## src/rtl/ts4231_pulse_capture_pkg.sv

```systemverilog
// Shared lighthouse definitions: capture state encoding, default widths
// and the saturating counter helper used by the capture datapath.
package ts4231_pulse_capture_pkg;

  typedef enum logic [1:0] {
    ST_DISABLED  = 2'd0,
    ST_WAIT_IDLE = 2'd1,
    ST_ARMED     = 2'd2,
    ST_IN_PULSE  = 2'd3
  } cap_state_t;

  localparam int unsigned DEF_TS_WIDTH  = 24;
  localparam int unsigned DEF_W_WIDTH   = 16;
  localparam int unsigned DEF_MIN_WIDTH = 4;

  function automatic logic [7:0] sat_inc8(input logic [7:0] value);
    logic [7:0] result;
    if (value == 8'hFF) begin
      result = value;
    end else begin
      result = value + 8'd1;
    end
    return result;
  endfunction

endpackage

```

## src/rtl/ts4231_pulse_capture_sync_edge_detect.sv

```systemverilog
// Single-bit 2-flop synchronizer with a third flop holding the previous
// synchronized value, producing rise/fall/change strobes.
module ts4231_pulse_capture_sync_edge_detect #(
  parameter logic RESET_VAL = 1'b0
) (
  input  logic clk,
  input  logic rst,
  input  logic din,
  output logic sync,
  output logic rise,
  output logic fall,
  output logic change
);

  logic meta_r;
  logic sync_r;
  logic prev_r;

  // synchronizer chain plus previous-value register
  always_ff @(posedge clk or posedge rst) begin
    if (rst) begin
      meta_r <= RESET_VAL;
      sync_r <= RESET_VAL;
      prev_r <= RESET_VAL;
    end else begin
      meta_r <= din;
      sync_r <= meta_r;
      prev_r <= sync_r;
    end
  end

  assign sync   = sync_r;
  assign rise   = sync_r & ~prev_r;
  assign fall   = ~sync_r & prev_r;
  assign change = sync_r ^ prev_r;

endmodule

```

## src/rtl/ts4231_pulse_capture.sv

```systemverilog
// TS4231 pulse capture: timestamps each envelope pulse, measures its width
// and D activity, and offers one record at a time over valid/ready.
module ts4231_pulse_capture
  import ts4231_pulse_capture_pkg::*;
#(
  parameter int unsigned TS_WIDTH  = DEF_TS_WIDTH,
  parameter int unsigned W_WIDTH   = DEF_W_WIDTH,
  parameter int unsigned MIN_WIDTH = DEF_MIN_WIDTH
) (
  input  logic                clk,
  input  logic                rst,
  input  logic                configured,
  input  logic                e_in,
  input  logic                d_in,
  output logic                pulse_valid,
  input  logic                pulse_ready,
  output logic [TS_WIDTH-1:0] pulse_ts,
  output logic [W_WIDTH-1:0]  pulse_width,
  output logic [7:0]          pulse_d_edges,
  output logic [7:0]          drop_count
);

  localparam logic [TS_WIDTH-1:0] TS_ONE = {{(TS_WIDTH-1){1'b0}}, 1'b1};
  localparam logic [W_WIDTH-1:0]  W_ONE  = {{(W_WIDTH-1){1'b0}}, 1'b1};
  localparam logic [W_WIDTH-1:0]  W_MAX  = {W_WIDTH{1'b1}};
  localparam logic [W_WIDTH-1:0]  W_MIN  = W_WIDTH'(MIN_WIDTH);

  cap_state_t          state_r;
  cap_state_t          state_nxt_s;
  logic [TS_WIDTH-1:0] ts_cnt_r;
  logic [TS_WIDTH-1:0] start_ts_r;
  logic [W_WIDTH-1:0]  width_cnt_r;
  logic [7:0]          d_edges_r;
  logic                start_pulse_s;
  logic                emit_s;

  logic e_sync_s;
  logic e_rise_s;
  logic e_fall_s;
  logic e_change_unused;
  logic d_sync_unused;
  logic d_rise_unused;
  logic d_fall_unused;
  logic d_change_s;

  // E idles high (no light), so its synchronizer resets high to avoid a false fall
  ts4231_pulse_capture_sync_edge_detect #(.RESET_VAL(1'b1)) u_sync_e (
    .clk    (clk),
    .rst    (rst),
    .din    (e_in),
    .sync   (e_sync_s),
    .rise   (e_rise_s),
    .fall   (e_fall_s),
    .change (e_change_unused)
  );

  ts4231_pulse_capture_sync_edge_detect #(.RESET_VAL(1'b0)) u_sync_d (
    .clk    (clk),
    .rst    (rst),
    .din    (d_in),
    .sync   (d_sync_unused),
    .rise   (d_rise_unused),
    .fall   (d_fall_unused),
    .change (d_change_s)
  );

  // free-running timestamp, wraps naturally
  always_ff @(posedge clk or posedge rst) begin
    if (rst) begin
      ts_cnt_r <= '0;
    end else begin
      ts_cnt_r <= ts_cnt_r + TS_ONE;
    end
  end

  // capture state register
  always_ff @(posedge clk or posedge rst) begin
    if (rst) begin
      state_r <= ST_DISABLED;
    end else begin
      state_r <= state_nxt_s;
    end
  end

  // next-state and pulse start/emit decode; losing configured aborts silently
  always_comb begin
    state_nxt_s   = state_r;
    start_pulse_s = 1'b0;
    emit_s        = 1'b0;
    if (!configured) begin
      state_nxt_s = ST_DISABLED;
    end else begin
      case (state_r)
        ST_DISABLED: begin
          state_nxt_s = ST_WAIT_IDLE;
        end
        ST_WAIT_IDLE: begin
          if (e_sync_s) begin
            state_nxt_s = ST_ARMED;
          end else begin
            state_nxt_s = ST_WAIT_IDLE;
          end
        end
        ST_ARMED: begin
          if (e_fall_s) begin
            state_nxt_s   = ST_IN_PULSE;
            start_pulse_s = 1'b1;
          end else begin
            state_nxt_s = ST_ARMED;
          end
        end
        ST_IN_PULSE: begin
          if (e_rise_s) begin
            state_nxt_s = ST_ARMED;
            emit_s      = (width_cnt_r >= W_MIN);
          end else begin
            state_nxt_s = ST_IN_PULSE;
          end
        end
        default: begin
          state_nxt_s = ST_DISABLED;
        end
      endcase
    end
  end

  // per-pulse measurement: start time, saturating width and D edge count
  always_ff @(posedge clk or posedge rst) begin
    if (rst) begin
      start_ts_r  <= '0;
      width_cnt_r <= '0;
      d_edges_r   <= 8'd0;
    end else if (start_pulse_s) begin
      start_ts_r  <= ts_cnt_r;
      width_cnt_r <= W_ONE;
      d_edges_r   <= 8'd0;
    end else if (state_r == ST_IN_PULSE) begin
      if (width_cnt_r != W_MAX) begin
        width_cnt_r <= width_cnt_r + W_ONE;
      end else begin
        width_cnt_r <= width_cnt_r;
      end
      if (d_change_s) begin
        d_edges_r <= sat_inc8(d_edges_r);
      end else begin
        d_edges_r <= d_edges_r;
      end
    end else begin
      width_cnt_r <= width_cnt_r;
    end
  end

  // one-entry output register; a new record overwrites only a free or departing slot
  always_ff @(posedge clk or posedge rst) begin
    if (rst) begin
      pulse_valid   <= 1'b0;
      pulse_ts      <= '0;
      pulse_width   <= '0;
      pulse_d_edges <= 8'd0;
      drop_count    <= 8'd0;
    end else if (emit_s) begin
      if (!pulse_valid || pulse_ready) begin
        pulse_valid   <= 1'b1;
        pulse_ts      <= start_ts_r;
        pulse_width   <= width_cnt_r;
        pulse_d_edges <= d_edges_r;
      end else begin
        drop_count <= sat_inc8(drop_count);
      end
    end else if (pulse_valid && pulse_ready) begin
      pulse_valid <= 1'b0;
    end else begin
      pulse_valid <= pulse_valid;
    end
  end

endmodule

```

## config.mk

```make
export PLATFORM = ihp-sg13g2
export DESIGN_NAME = ts4231_pulse_capture
export DESIGN_NICKNAME = d
export VERILOG_FILES = /design/src/rtl/ts4231_pulse_capture_pkg.sv /design/src/rtl/ts4231_pulse_capture_sync_edge_detect.sv /design/src/rtl/ts4231_pulse_capture.sv
export SDC_FILE = /design/constraint.sdc
export NUM_CORES = 1
export LEC_CHECK = 0
export ABC_AREA = 0
export BUFFER_PORTS_ARGS = -buffer_cell sg13g2_buf_2
export CAP_MARGIN = 10
export CORE_AREA = 25 25 215 218
export DETAILED_ROUTE_END_ITERATION = 12
export DIE_AREA = 0 0 240 243
export HOLD_SLACK_MARGIN = 0.1
export SETUP_SLACK_MARGIN = 0.02
export SLEW_MARGIN = 20
export SYNTH_ARGS = -nofsm -noshare
export SYNTH_HDL_FRONTEND = slang
export SYNTH_HIERARCHICAL = 1
export SYNTH_SLANG_ARGS = --single-unit
export TNS_END_PERCENT = 20
```

## constraint.sdc

```tcl
create_clock -name clk -period 3.1 [get_ports clk]
set_input_delay 0.31 -clock clk [delete_from_list [all_inputs] [get_ports clk]]
set_output_delay 0.31 -clock clk [all_outputs]
set_load 0.03 [all_outputs]
```

==> results_dict.tcl, run 1 <==
set metrics [dict create \
    dpl.hpwl_um 13500 \
    vias 3745 \
    fmax_mhz 551 \
    grt_pass1_vias 4050 \
    power.density_mw_per_mm2 425 \
    die_h_um 243 \
    cts.sink_count 137 \
    netlist_instances 470 \
    pre_cts_ws_ns 1.30 \
    ir_drop_mv 6.21 \
    r2r_setup_slack_ns 1.28 \
    relSlewSlack_pct 75.3 \
    setup_viol 0 \
    worst_slack_ns 1.28 \
    status "finished with violations" \
    insertion_delay_ns 0.37 \
    syn_nets 476 \
    comb_power_share_pct 7.1 \
    core_area_mm2 0.0357 \
    ys_warn_count 5 \
    failed_checks "max-fanout violations" \
    wl_metal2_um 9800 \
    antenna_cells 0 \
    first_iter_violations 202 \
    period_share_pct 58.6 \
    rr_worst_depth 7 \
    period_needed_ns 1.82 \
    io_pins 63 \
    top_layer_used "Metal4" \
    clockPowerShare_pct 40.3 \
    end_kind "flip-flop" \
    rr_startpoint "width_cnt_r[2]" \
    power.internal_mw 4.38 \
    slew_viol_final 0 \
    synth_area_mm2 0.0106 \
    drt-total-wl_um 18200 \
    p_sw_uw 996 \
    via_per_inst 6.25 \
    layout-drive-gt1-share_pct 20.2 \
    ant_nets 0 \
    area_growth_pct 19.1 \
    timing.rr.end "pulse_width[7]" \
    syn_area_per_cell_um2 22.6 \
    hold_path.class "input port to flip-flop" \
    track_usage_pct 4.24 \
    first_pass_iters 4 \
    tns_ns 0 \
    nWellTaps 0 \
    power.share.sequential_pct 52.5 \
    numCtsBuffers 49 \
    htreeDepth 5 \
    hold_depth 2 \
    nets 598 \
    drv_fanout 1 \
    grt_pass1_wl_um 28300 \
    io_buffers 62 \
    start_kind "flip-flop" \
    drc 0 \
    wl_metal4_um 257 \
    arrival_ns 2.05 \
    gp_congestion 0.522 \
    cap_violations 0 \
    cts.reportedPaths.clkPinSlew_ns 0.03 \
    wl_metal3_um 8140 \
    cts_tree "built" \
    cts_setup_buffers 0 \
    worst-endpoint-required_ns 3.34 \
    cts_resized 0 \
    critPathMaxFanout 8 \
    p_leak_nw 1530 \
    finClkSkew_ns 0.00891 \
    hold_viol 0 \
    hold_start "configured" \
    dieArea_mm2 0.0583 \
    chipWidth_um 240 \
    grt_max_degree 17 \
    cts_max_path_buffers 3 \
    worstMarginPinSlew_ns 0.620 \
    routedWlPerCell_um 30.4 \
    criticalPathCategory "flip-flop to flip-flop" \
    gr-total-overflow 0 \
    holdPathEnd "state_r[1]" \
    netSwitchingFraction_pct 18.5 \
    antenna_found_initial 0 \
    rows 50 \
    start_util_pct 29.8 \
    grt_setup_unrepaired "no" \
    root_buffer "buf_8" \
]
==> layout by cell type (no fill, tap or decap) <==
cell,instances
a21o_1,3
a21oi_1,15
a21oi_2,1
a22oi_1,2
and2_1,6
and3_1,3
and4_1,4
buf_1,34
buf_16,16
buf_2,63
buf_8,33
dfrbpq_1,137
dlygate4sd3_1,2
inv_1,30
mux2_1,63
mux2_2,3
nand2_1,28
nand2_2,1
nand2b_1,4
nand3_1,20
nand4_1,20
nor2_1,18
nor2b_1,5
nor3_1,8
nor3_2,1
nor4_1,6
nor4_2,2
o21ai_1,28
or2_1,5
or3_2,1
or4_1,2
xnor2_1,25
xor2_1,10
==> worst max-delay path by stage <==
stage	slack, ns	depth (start not counted)	to	startpoint
after floorplan	0.34	1	d_edges_r[0]	rst
after global placement	1.38	6	pulse_ts[17]	width_cnt_r[2]
after detailed placement	1.30	7	pulse_width[12]	width_cnt_r[2]
after CTS	1.27	7	pulse_width[5]	width_cnt_r[2]
after global routing	1.13	7	pulse_width[4]	width_cnt_r[2]
final	1.28	7	pulse_width[7]	width_cnt_r[2]
==> registers in the layout (all words and copies together) (netlist names), 2 cells and up <==
signal,count
ts_cnt_r,24
pulse_width,16
state_r,2
pulse_d_edges,8
pulse_ts,24
start_ts_r,24
width_cnt_r,16
d_edges_r,8
drop_count,8
==> metrics by stage <==
stage / area [µm²] / power [mW] / std cells / hold slack (ns) / util (%)
after global placement: 11100 / 3.22 / 539 / 0.186 / 31.0
after global routing: 12700 / 5.55 / 599 / 0.126 / 35.4
final: 12700 / 5.38 / 599 / 0.137 / 35.4
after detailed placement: 11100 / 3.24 / 539 / 0.188 / 31.0
after CTS: 12700 / 5.42 / 599 / 0.111 / 35.4
after floorplan: 10600 / 3.10 / 470 / 0.184 / -
==> final cells by class <==
| type | instances | area, µm² |
|---|---|---|
| sequential | 137 | 6710 |
| clock buffer | 49 | 1500 |
| multi-input combinational | 284 | 3440 |
| timing repair buffer | 99 | 851 |
| inverter | 21 | 114 |
| fill | 2217 | 23100 |
| clock inverter | 9 | 49.0 |
==> layer usage <==
metal	track usage, %	up-vias
Metal1	-	1995
Metal2	10.5	1714
Metal3	6.83	36
Metal4	0.0376	0
Metal5	0	-
==> power groups by stage <==
stage | clock, mW | combinational [mW] | sequential (mW)
3_5_place_dp | 0 | 0.391 | 2.85
6_report | 2.17 | 0.384 | 2.82
2_1_floorplan | 0 | 0.218 | 2.88
5_1_grt | 2.28 | 0.429 | 2.85
4_1_cts | 2.19 | 0.397 | 2.83
3_3_place_gp | 0 | 0.384 | 2.84
==> repair_timing <==
item                                    in CTS  in global routing
hold endpoints to repair                     2                  0
hold buffers                                 2                  0
endpoints found under the setup margin       0                  0
==> worst max-delay path, cell delays in order (launching register included) <==
cell	delay, ns
dfrbpq_1	0.22
nor4_1	0.21
nand4_1	0.28
nand3_1	0.29
buf_1	0.23
buf_1	0.20
buf_1	0.18
o21ai_1	0.08
Note: power is estimated with default switching activity, not from simulation.
==> run 2, diff against run 1 <==
==> constraint.sdc (replaced) <==
create_clock -name clk -period 1.5 [get_ports clk]
set_input_delay 0.15 -clock clk [delete_from_list [all_inputs] [get_ports clk]]
set_output_delay 0.15 -clock clk [all_outputs]
set_load 0.03 [all_outputs]
==> run 2 against run 1 <==
Die area unchanged. The run still ends with max-fanout violations unresolved. Sequential share of layout area decreased by 0.78 points. Sequential power increased by 110%. Clock skew up 0.0045 ns. Clock power rose by 110%. Cell count is 3.3% higher. Critical path depth unchanged.
==> results_dict.tcl, run 2 (synthesis results as in run 1) <==
set metrics [dict create \
    p_sw_mw 2.05 \
    holdPathEnd "u_sync_e/sync" \
    reg_top3 "pulse_ts: 24 flops, start_ts_r: 24 flops, ts_cnt_r: 24 flops" \
    grt_max_degree 17 \
    dpl.hpwl_um 13800 \
    worst-endpoint-required_ns 1.74 \
    final_cell_mix "dfrbpq_1, buf_2, mux2_1" \
    post-route-util_pct 36.0 \
    top_layer_used "Metal5" \
    wl_metal2_um 9860 \
    grt_setup_unrepaired "no" \
    r2r_setup_slack_ns 0.14 \
    chipWidth_um 240 \
    nWellTaps 0 \
    cts.sink_count 137 \
    netSwitchingFraction_pct 18.4 \
    hold_depth 0 \
    end_kind "flip-flop" \
    timing.rr.end "width_cnt_r[0]" \
    drt-total-wl_um 18300 \
    wl_metal4_um 305 \
    wl_metal3_um 8080 \
    track_usage_pct 4.23 \
    gp_congestion 0.519 \
    clockPowerShare_pct 40.1 \
    area_growth_pct 20.9 \
    ant_nets 0 \
    fmax_mhz 735 \
    ir_drop_mv 9.50 \
    die_h_um 243 \
    final_cells 619 \
    grt_pass1_wl_um 28400 \
    timing.hold.ws_ns 0.194 \
    slew_viol_final 0 \
    first_iter_violations 237 \
    multi_input_area_mm2 0.00344 \
    arrival_ns 1.60 \
    antenna_found_initial 0 \
    htreeDepth 5 \
    start_util_pct 29.8 \
    p_leak_nw 1520 \
    critPathMaxFanout 7 \
    drv_fanout 1 \
    dieArea_mm2 0.0583 \
    cts_tree "built" \
    gr-total-overflow 0 \
    hold_start "u_sync_e/meta_r" \
    io_pins 63 \
    rr_worst_depth 7 \
    nets 618 \
    cts.reportedPaths.clkPinSlew_ns 0.03 \
    root_buffer "buf_8" \
    core_area_mm2 0.0357 \
    fillers 2190 \
    cts_resized 0 \
    grt_pass1_vias 4115 \
    layout-drive-gt1-share_pct 20.7 \
    hold_path.class "flip-flop to flip-flop" \
    dp_cells 555 \
    failed_checks "max-fanout violations" \
    start_kind "flip-flop" \
    power.density_mw_per_mm2 865 \
    vias 3893 \
    power.share.sequential_pct 52.5 \
    finClkSkew_ns 0.0134 \
    tns_ns 0 \
    io_buffers 62 \
    relSlewSlack_pct 86.4 \
    seq_area_mm2 0.00671 \
    first_pass_iters 5 \
    worstMarginPinSlew_ns 0.341 \
    rows 50 \
    period_needed_ns 1.36 \
    drc 0 \
    comb_power_share_pct 7.4 \
    period_share_pct 90.7 \
    cap_violations 0 \
    numCtsBuffers 49 \
    final_common_cell "dfrbpq_1" \
    status "finished with violations" \
    criticalPathCategory "flip-flop to flip-flop" \
    rr_startpoint "width_cnt_r[9]" \
    insertion_delay_ns 0.37 \
    antenna_cells 0 \
    via_per_inst 6.29 \
    power.internal_mw 9.07 \
    hold_viol 0 \
    routedWlPerCell_um 29.5 \
    cts_max_path_buffers 3 \
    setup_viol 0 \
]
-- run 2: cell types whose count changed in the layout (fill, tap and decap cells not counted) --
cell | before | now
buf_1 | 34 | 45
inv_1 | 30 | 29
buf_2 | 63 | 69
dlygate4sd3_1 | 2 | 5
inv_4 | 0 | 1
-- run 2: area by class of cell --
class	count	area share [%]
Clock buffer	49	11.7
Inverter	21	0.931
Clock inverter	9	0.381
Multi-Input combinational cell	284	26.7
Timing Repair Buffer	119	8.04
Sequential cell	137	52.2
-- run 2: worst max path at each step --
stage	from	end	slack, ns
2_1_floorplan	width_cnt_r[0]	width_cnt_r[0]	0.30
3_3_place_gp	width_cnt_r[2]	pulse_ts[17]	0.12
3_5_place_dp	width_cnt_r[2]	pulse_ts[17]	0.08
4_1_cts	width_cnt_r[2]	pulse_ts[18]	0.07
5_1_grt	width_cnt_r[7]	pulse_ts[21]	0.03
6_report	width_cnt_r[9]	width_cnt_r[0]	0.14
-- run 2: routing by layer --
layer | up-vias | track usage [%]
Metal1 | 2036 | -
Metal2 | 1789 | 10.5
Metal3 | 66 | 6.82
Metal4 | 2 | 0.0226
Metal5 | - | 0
-- run 2: timing repair --
action / CTS / global route
endpoints found under the hold margin: 12 / 0
hold buffers: 5 / 0
setup endpoints to repair: 0 / 30
setup buffers: 0 / 1
-- run 2: power groups by stage --
stage / Clock (mW) / Combinational [mW] / Sequential, mW
floorplan: 0 / 0.451 / 5.93
global placement: 0 / 0.821 / 5.85
detailed placement: 0 / 0.835 / 5.87
CTS: 4.51 / 0.848 / 5.84
global route: 4.69 / 0.910 / 5.88
finish: 4.46 / 0.828 / 5.83
-- run 2: through the flow --
stage          worst slack (ns)  instance area (µm²)  power, mW
2_1_floorplan             0.304                10600       6.38
3_3_place_gp              0.118                11200       6.67
3_5_place_dp             0.0762                11200       6.71
4_1_cts                  0.0727                12800       11.2
5_1_grt                  0.0336                12900       11.5
6_report                  0.140                12900       11.1
-- run 2: worst max-delay path, stage by stage, from the launching register on --
cell and delay [ns]:
dfrbpq_1 0.19, buf_1 0.15, nand3_1 0.21, or2_1 0.17, o21ai_1 0.13, buf_1 0.17
nand2_2 0.09, mux2_2 0.14
==> run 3, diff against run 2 <==
--- a/config.mk
+++ b/config.mk
@@ -12,6 +12,7 @@
 export DETAILED_ROUTE_END_ITERATION = 12
 export DIE_AREA = 0 0 240 243
 export HOLD_SLACK_MARGIN = 0.1
+export PLACE_DENSITY = 0.47
 export SETUP_SLACK_MARGIN = 0.02
 export SLEW_MARGIN = 20
 export SYNTH_ARGS = -nofsm -noshare
==> constraint.sdc (replaced) <==
create_clock -name clk -period 1.5 [get_ports clk]
set_input_delay 0.15 -clock clk [delete_from_list [all_inputs] [get_ports clk]]
set_output_delay 0.15 -clock clk [all_outputs]
set_load 0.1 [all_outputs]
==> run 3 against run 2 <==
The run still ends with max-fanout violations unresolved. Combinational power up 53%. Count of clock-buffer cells in the layout unchanged. Routed wire length increased by 2.3%. Critical path type unchanged. Hold slack improved by 0.0029 ns. Setup slack worse by 0.019 ns. Core utilization is 0.43 points higher. Sequential cell count unchanged. Cell area is 1.2% higher.
==> results_dict.tcl, run 3 (synthesis results as in run 1) <==
set metrics [dict create \
    rr_worst_depth 7 \
    hold_path.class "flip-flop to flip-flop" \
    grt_max_degree 17 \
    top_layer_used "Metal4" \
    finClkSkew_ns 0.0163 \
    numCtsBuffers 49 \
    wl_metal4_um 113 \
    fmax_mhz 725 \
    power_mw 11.6 \
    hold_depth 0 \
    dieArea_mm2 0.0583 \
    multi_input_area_mm2 0.00344 \
    core_area_mm2 0.0357 \
    via_per_inst 6.22 \
    area_growth_pct 22.4 \
    cp_num_buf_inv 2 \
    critical_path.top_delay_family "simple AND/OR/NAND/NOR gates" \
    reg_top3 "pulse_ts: 24 flops, start_ts_r: 24 flops, ts_cnt_r: 24 flops" \
    power.density_mw_per_mm2 891 \
    io_buffers 62 \
    first_pass_iters 4 \
    start_kind "flip-flop" \
    cts_tree "built" \
    rows 50 \
    period_needed_ns 1.38 \
    hold_start "u_sync_d/meta_r" \
    timing.rr.end "width_cnt_r[13]" \
    end_kind "flip-flop" \
    nWellTaps 0 \
    period_share_pct 92.0 \
    dp_cells 557 \
    failed_checks "max-fanout violations" \
    cts_max_path_buffers 3 \
    ir_drop_mv 13.3 \
    seq_area_mm2 0.00671 \
    criticalPathCategory "flip-flop to flip-flop" \
    vias 3868 \
    wl_metal3_um 8910 \
    path_cells "buf_1 -> nand3_1 -> buf_1 -> nor4_1 -> nand2_1 -> a22oi_1 -> o21ai_1" \
    timing.hold.ws_ns 0.197 \
    drv_fanout 1 \
    final_cell_mix "dfrbpq_1, buf_2, mux2_1" \
    slew_viol_final 0 \
    final_cells 622 \
    track_usage_pct 4.38 \
    worstMarginPinSlew_ns 0.351 \
    r2r_setup_slack_ns 0.12 \
    post-route-util_pct 36.4 \
    insertion_delay_ns 0.38 \
    antenna_cells 0 \
    dpl.hpwl_um 13700 \
    gp_congestion 0.522 \
    chipWidth_um 240 \
    start_util_pct 29.8 \
    drc 0 \
    tns_ns 0 \
    first_iter_violations 118 \
    grt_setup_unrepaired "no" \
    die_h_um 243 \
    antenna_found_initial 0 \
    cap_violations 0 \
    grt_pass1_wl_um 29000 \
    drt-total-wl_um 18700 \
    ant_nets 0 \
    grt_pass1_vias 4252 \
    crit_top_cell "buf_1" \
    cts.sink_count 137 \
    gr-total-overflow 0 \
    layout-drive-gt1-share_pct 21.1 \
    htreeDepth 5 \
    holdPathEnd "u_sync_d/sync" \
    critPathSlowestCell "nor4_1" \
    critPathMaxFanout 7 \
    hold_viol 0 \
    final_common_cell "dfrbpq_1" \
    nets 621 \
    root_buffer "buf_8" \
    setup_viol 0 \
    fillers 2221 \
    cts.reportedPaths.clkPinSlew_ns 0.03 \
    p_leak_nw 1510 \
    arrival_ns 1.63 \
    status "finished with violations" \
    io_pins 63 \
    cts_resized 0 \
    routedWlPerCell_um 30.0 \
    rr_startpoint "width_cnt_r[9]" \
    worst-endpoint-required_ns 1.75 \
    wl_metal2_um 9650 \
    cpPeakStageDelay_ns 0.28 \
    relSlewSlack_pct 86.0 \
]
## run 3: where the power goes
group / switching [mW] / internal, mW
clock network: 1.31 / 3.17
logic: 0.921 / 0.348
registers: 0.274 / 5.56
total: 2.50 / 9.08
## run 3: worst reg2reg max path: cells and delay by family (launching register included)
| kind | cells | stage delay [ns] |
|---|---|---|
| flops | 1 | 0.19 |
| compound gates | 2 | 0.17 |
| simple gates | 3 | 0.60 |
| buf+inv | 2 | 0.28 |
## run 3: how the worst max path moves through the flow
stage	startpoint	endpoint	slack [ns]	cells after the start
after CTS	ts_cnt_r[1]	ts_cnt_r[23]	0.15	5
after floorplan	drop_count[1]	drop_count[6]	0.12	4
after global placement	width_cnt_r[9]	width_cnt_r[0]	0.13	7
after detailed placement	ts_cnt_r[1]	ts_cnt_r[23]	0.15	5
after global routing	u_sync_e/prev_r	pulse_width[15]	0.03	6
final	width_cnt_r[9]	width_cnt_r[13]	0.12	7
## run 3: stage by stage
stage	worst slack, ns	cell area, µm²
final	0.120	13000
after global routing	0.0258	13000
after CTS	0.148	13000
after detailed placement	0.147	11400
after global placement	0.126	11400
after floorplan	0.123	10600
## run 3: final cells by class
type,instances,area share (%)
Timing Repair Buffer,122,9.13
Clock inverter,9,0.377
Clock buffer,49,11.6
Sequential cell,137,51.6
Inverter,21,0.920
Multi-Input combinational cell,284,26.4
## run 3: what timing repair did
item / in CTS / in global routing
endpoints found under the setup margin: 0 / 4
endpoints found under the hold margin: 13 / 0
hold buffers: 5 / 0
setup buffers: 0 / 2
## run 3: routing by layer
metal   vias to the layer above  track usage [%]
Metal4                        0                0
Metal5                        -                0
Metal3                       27             7.62
Metal2                     1796             10.2
Metal1                     2045                -
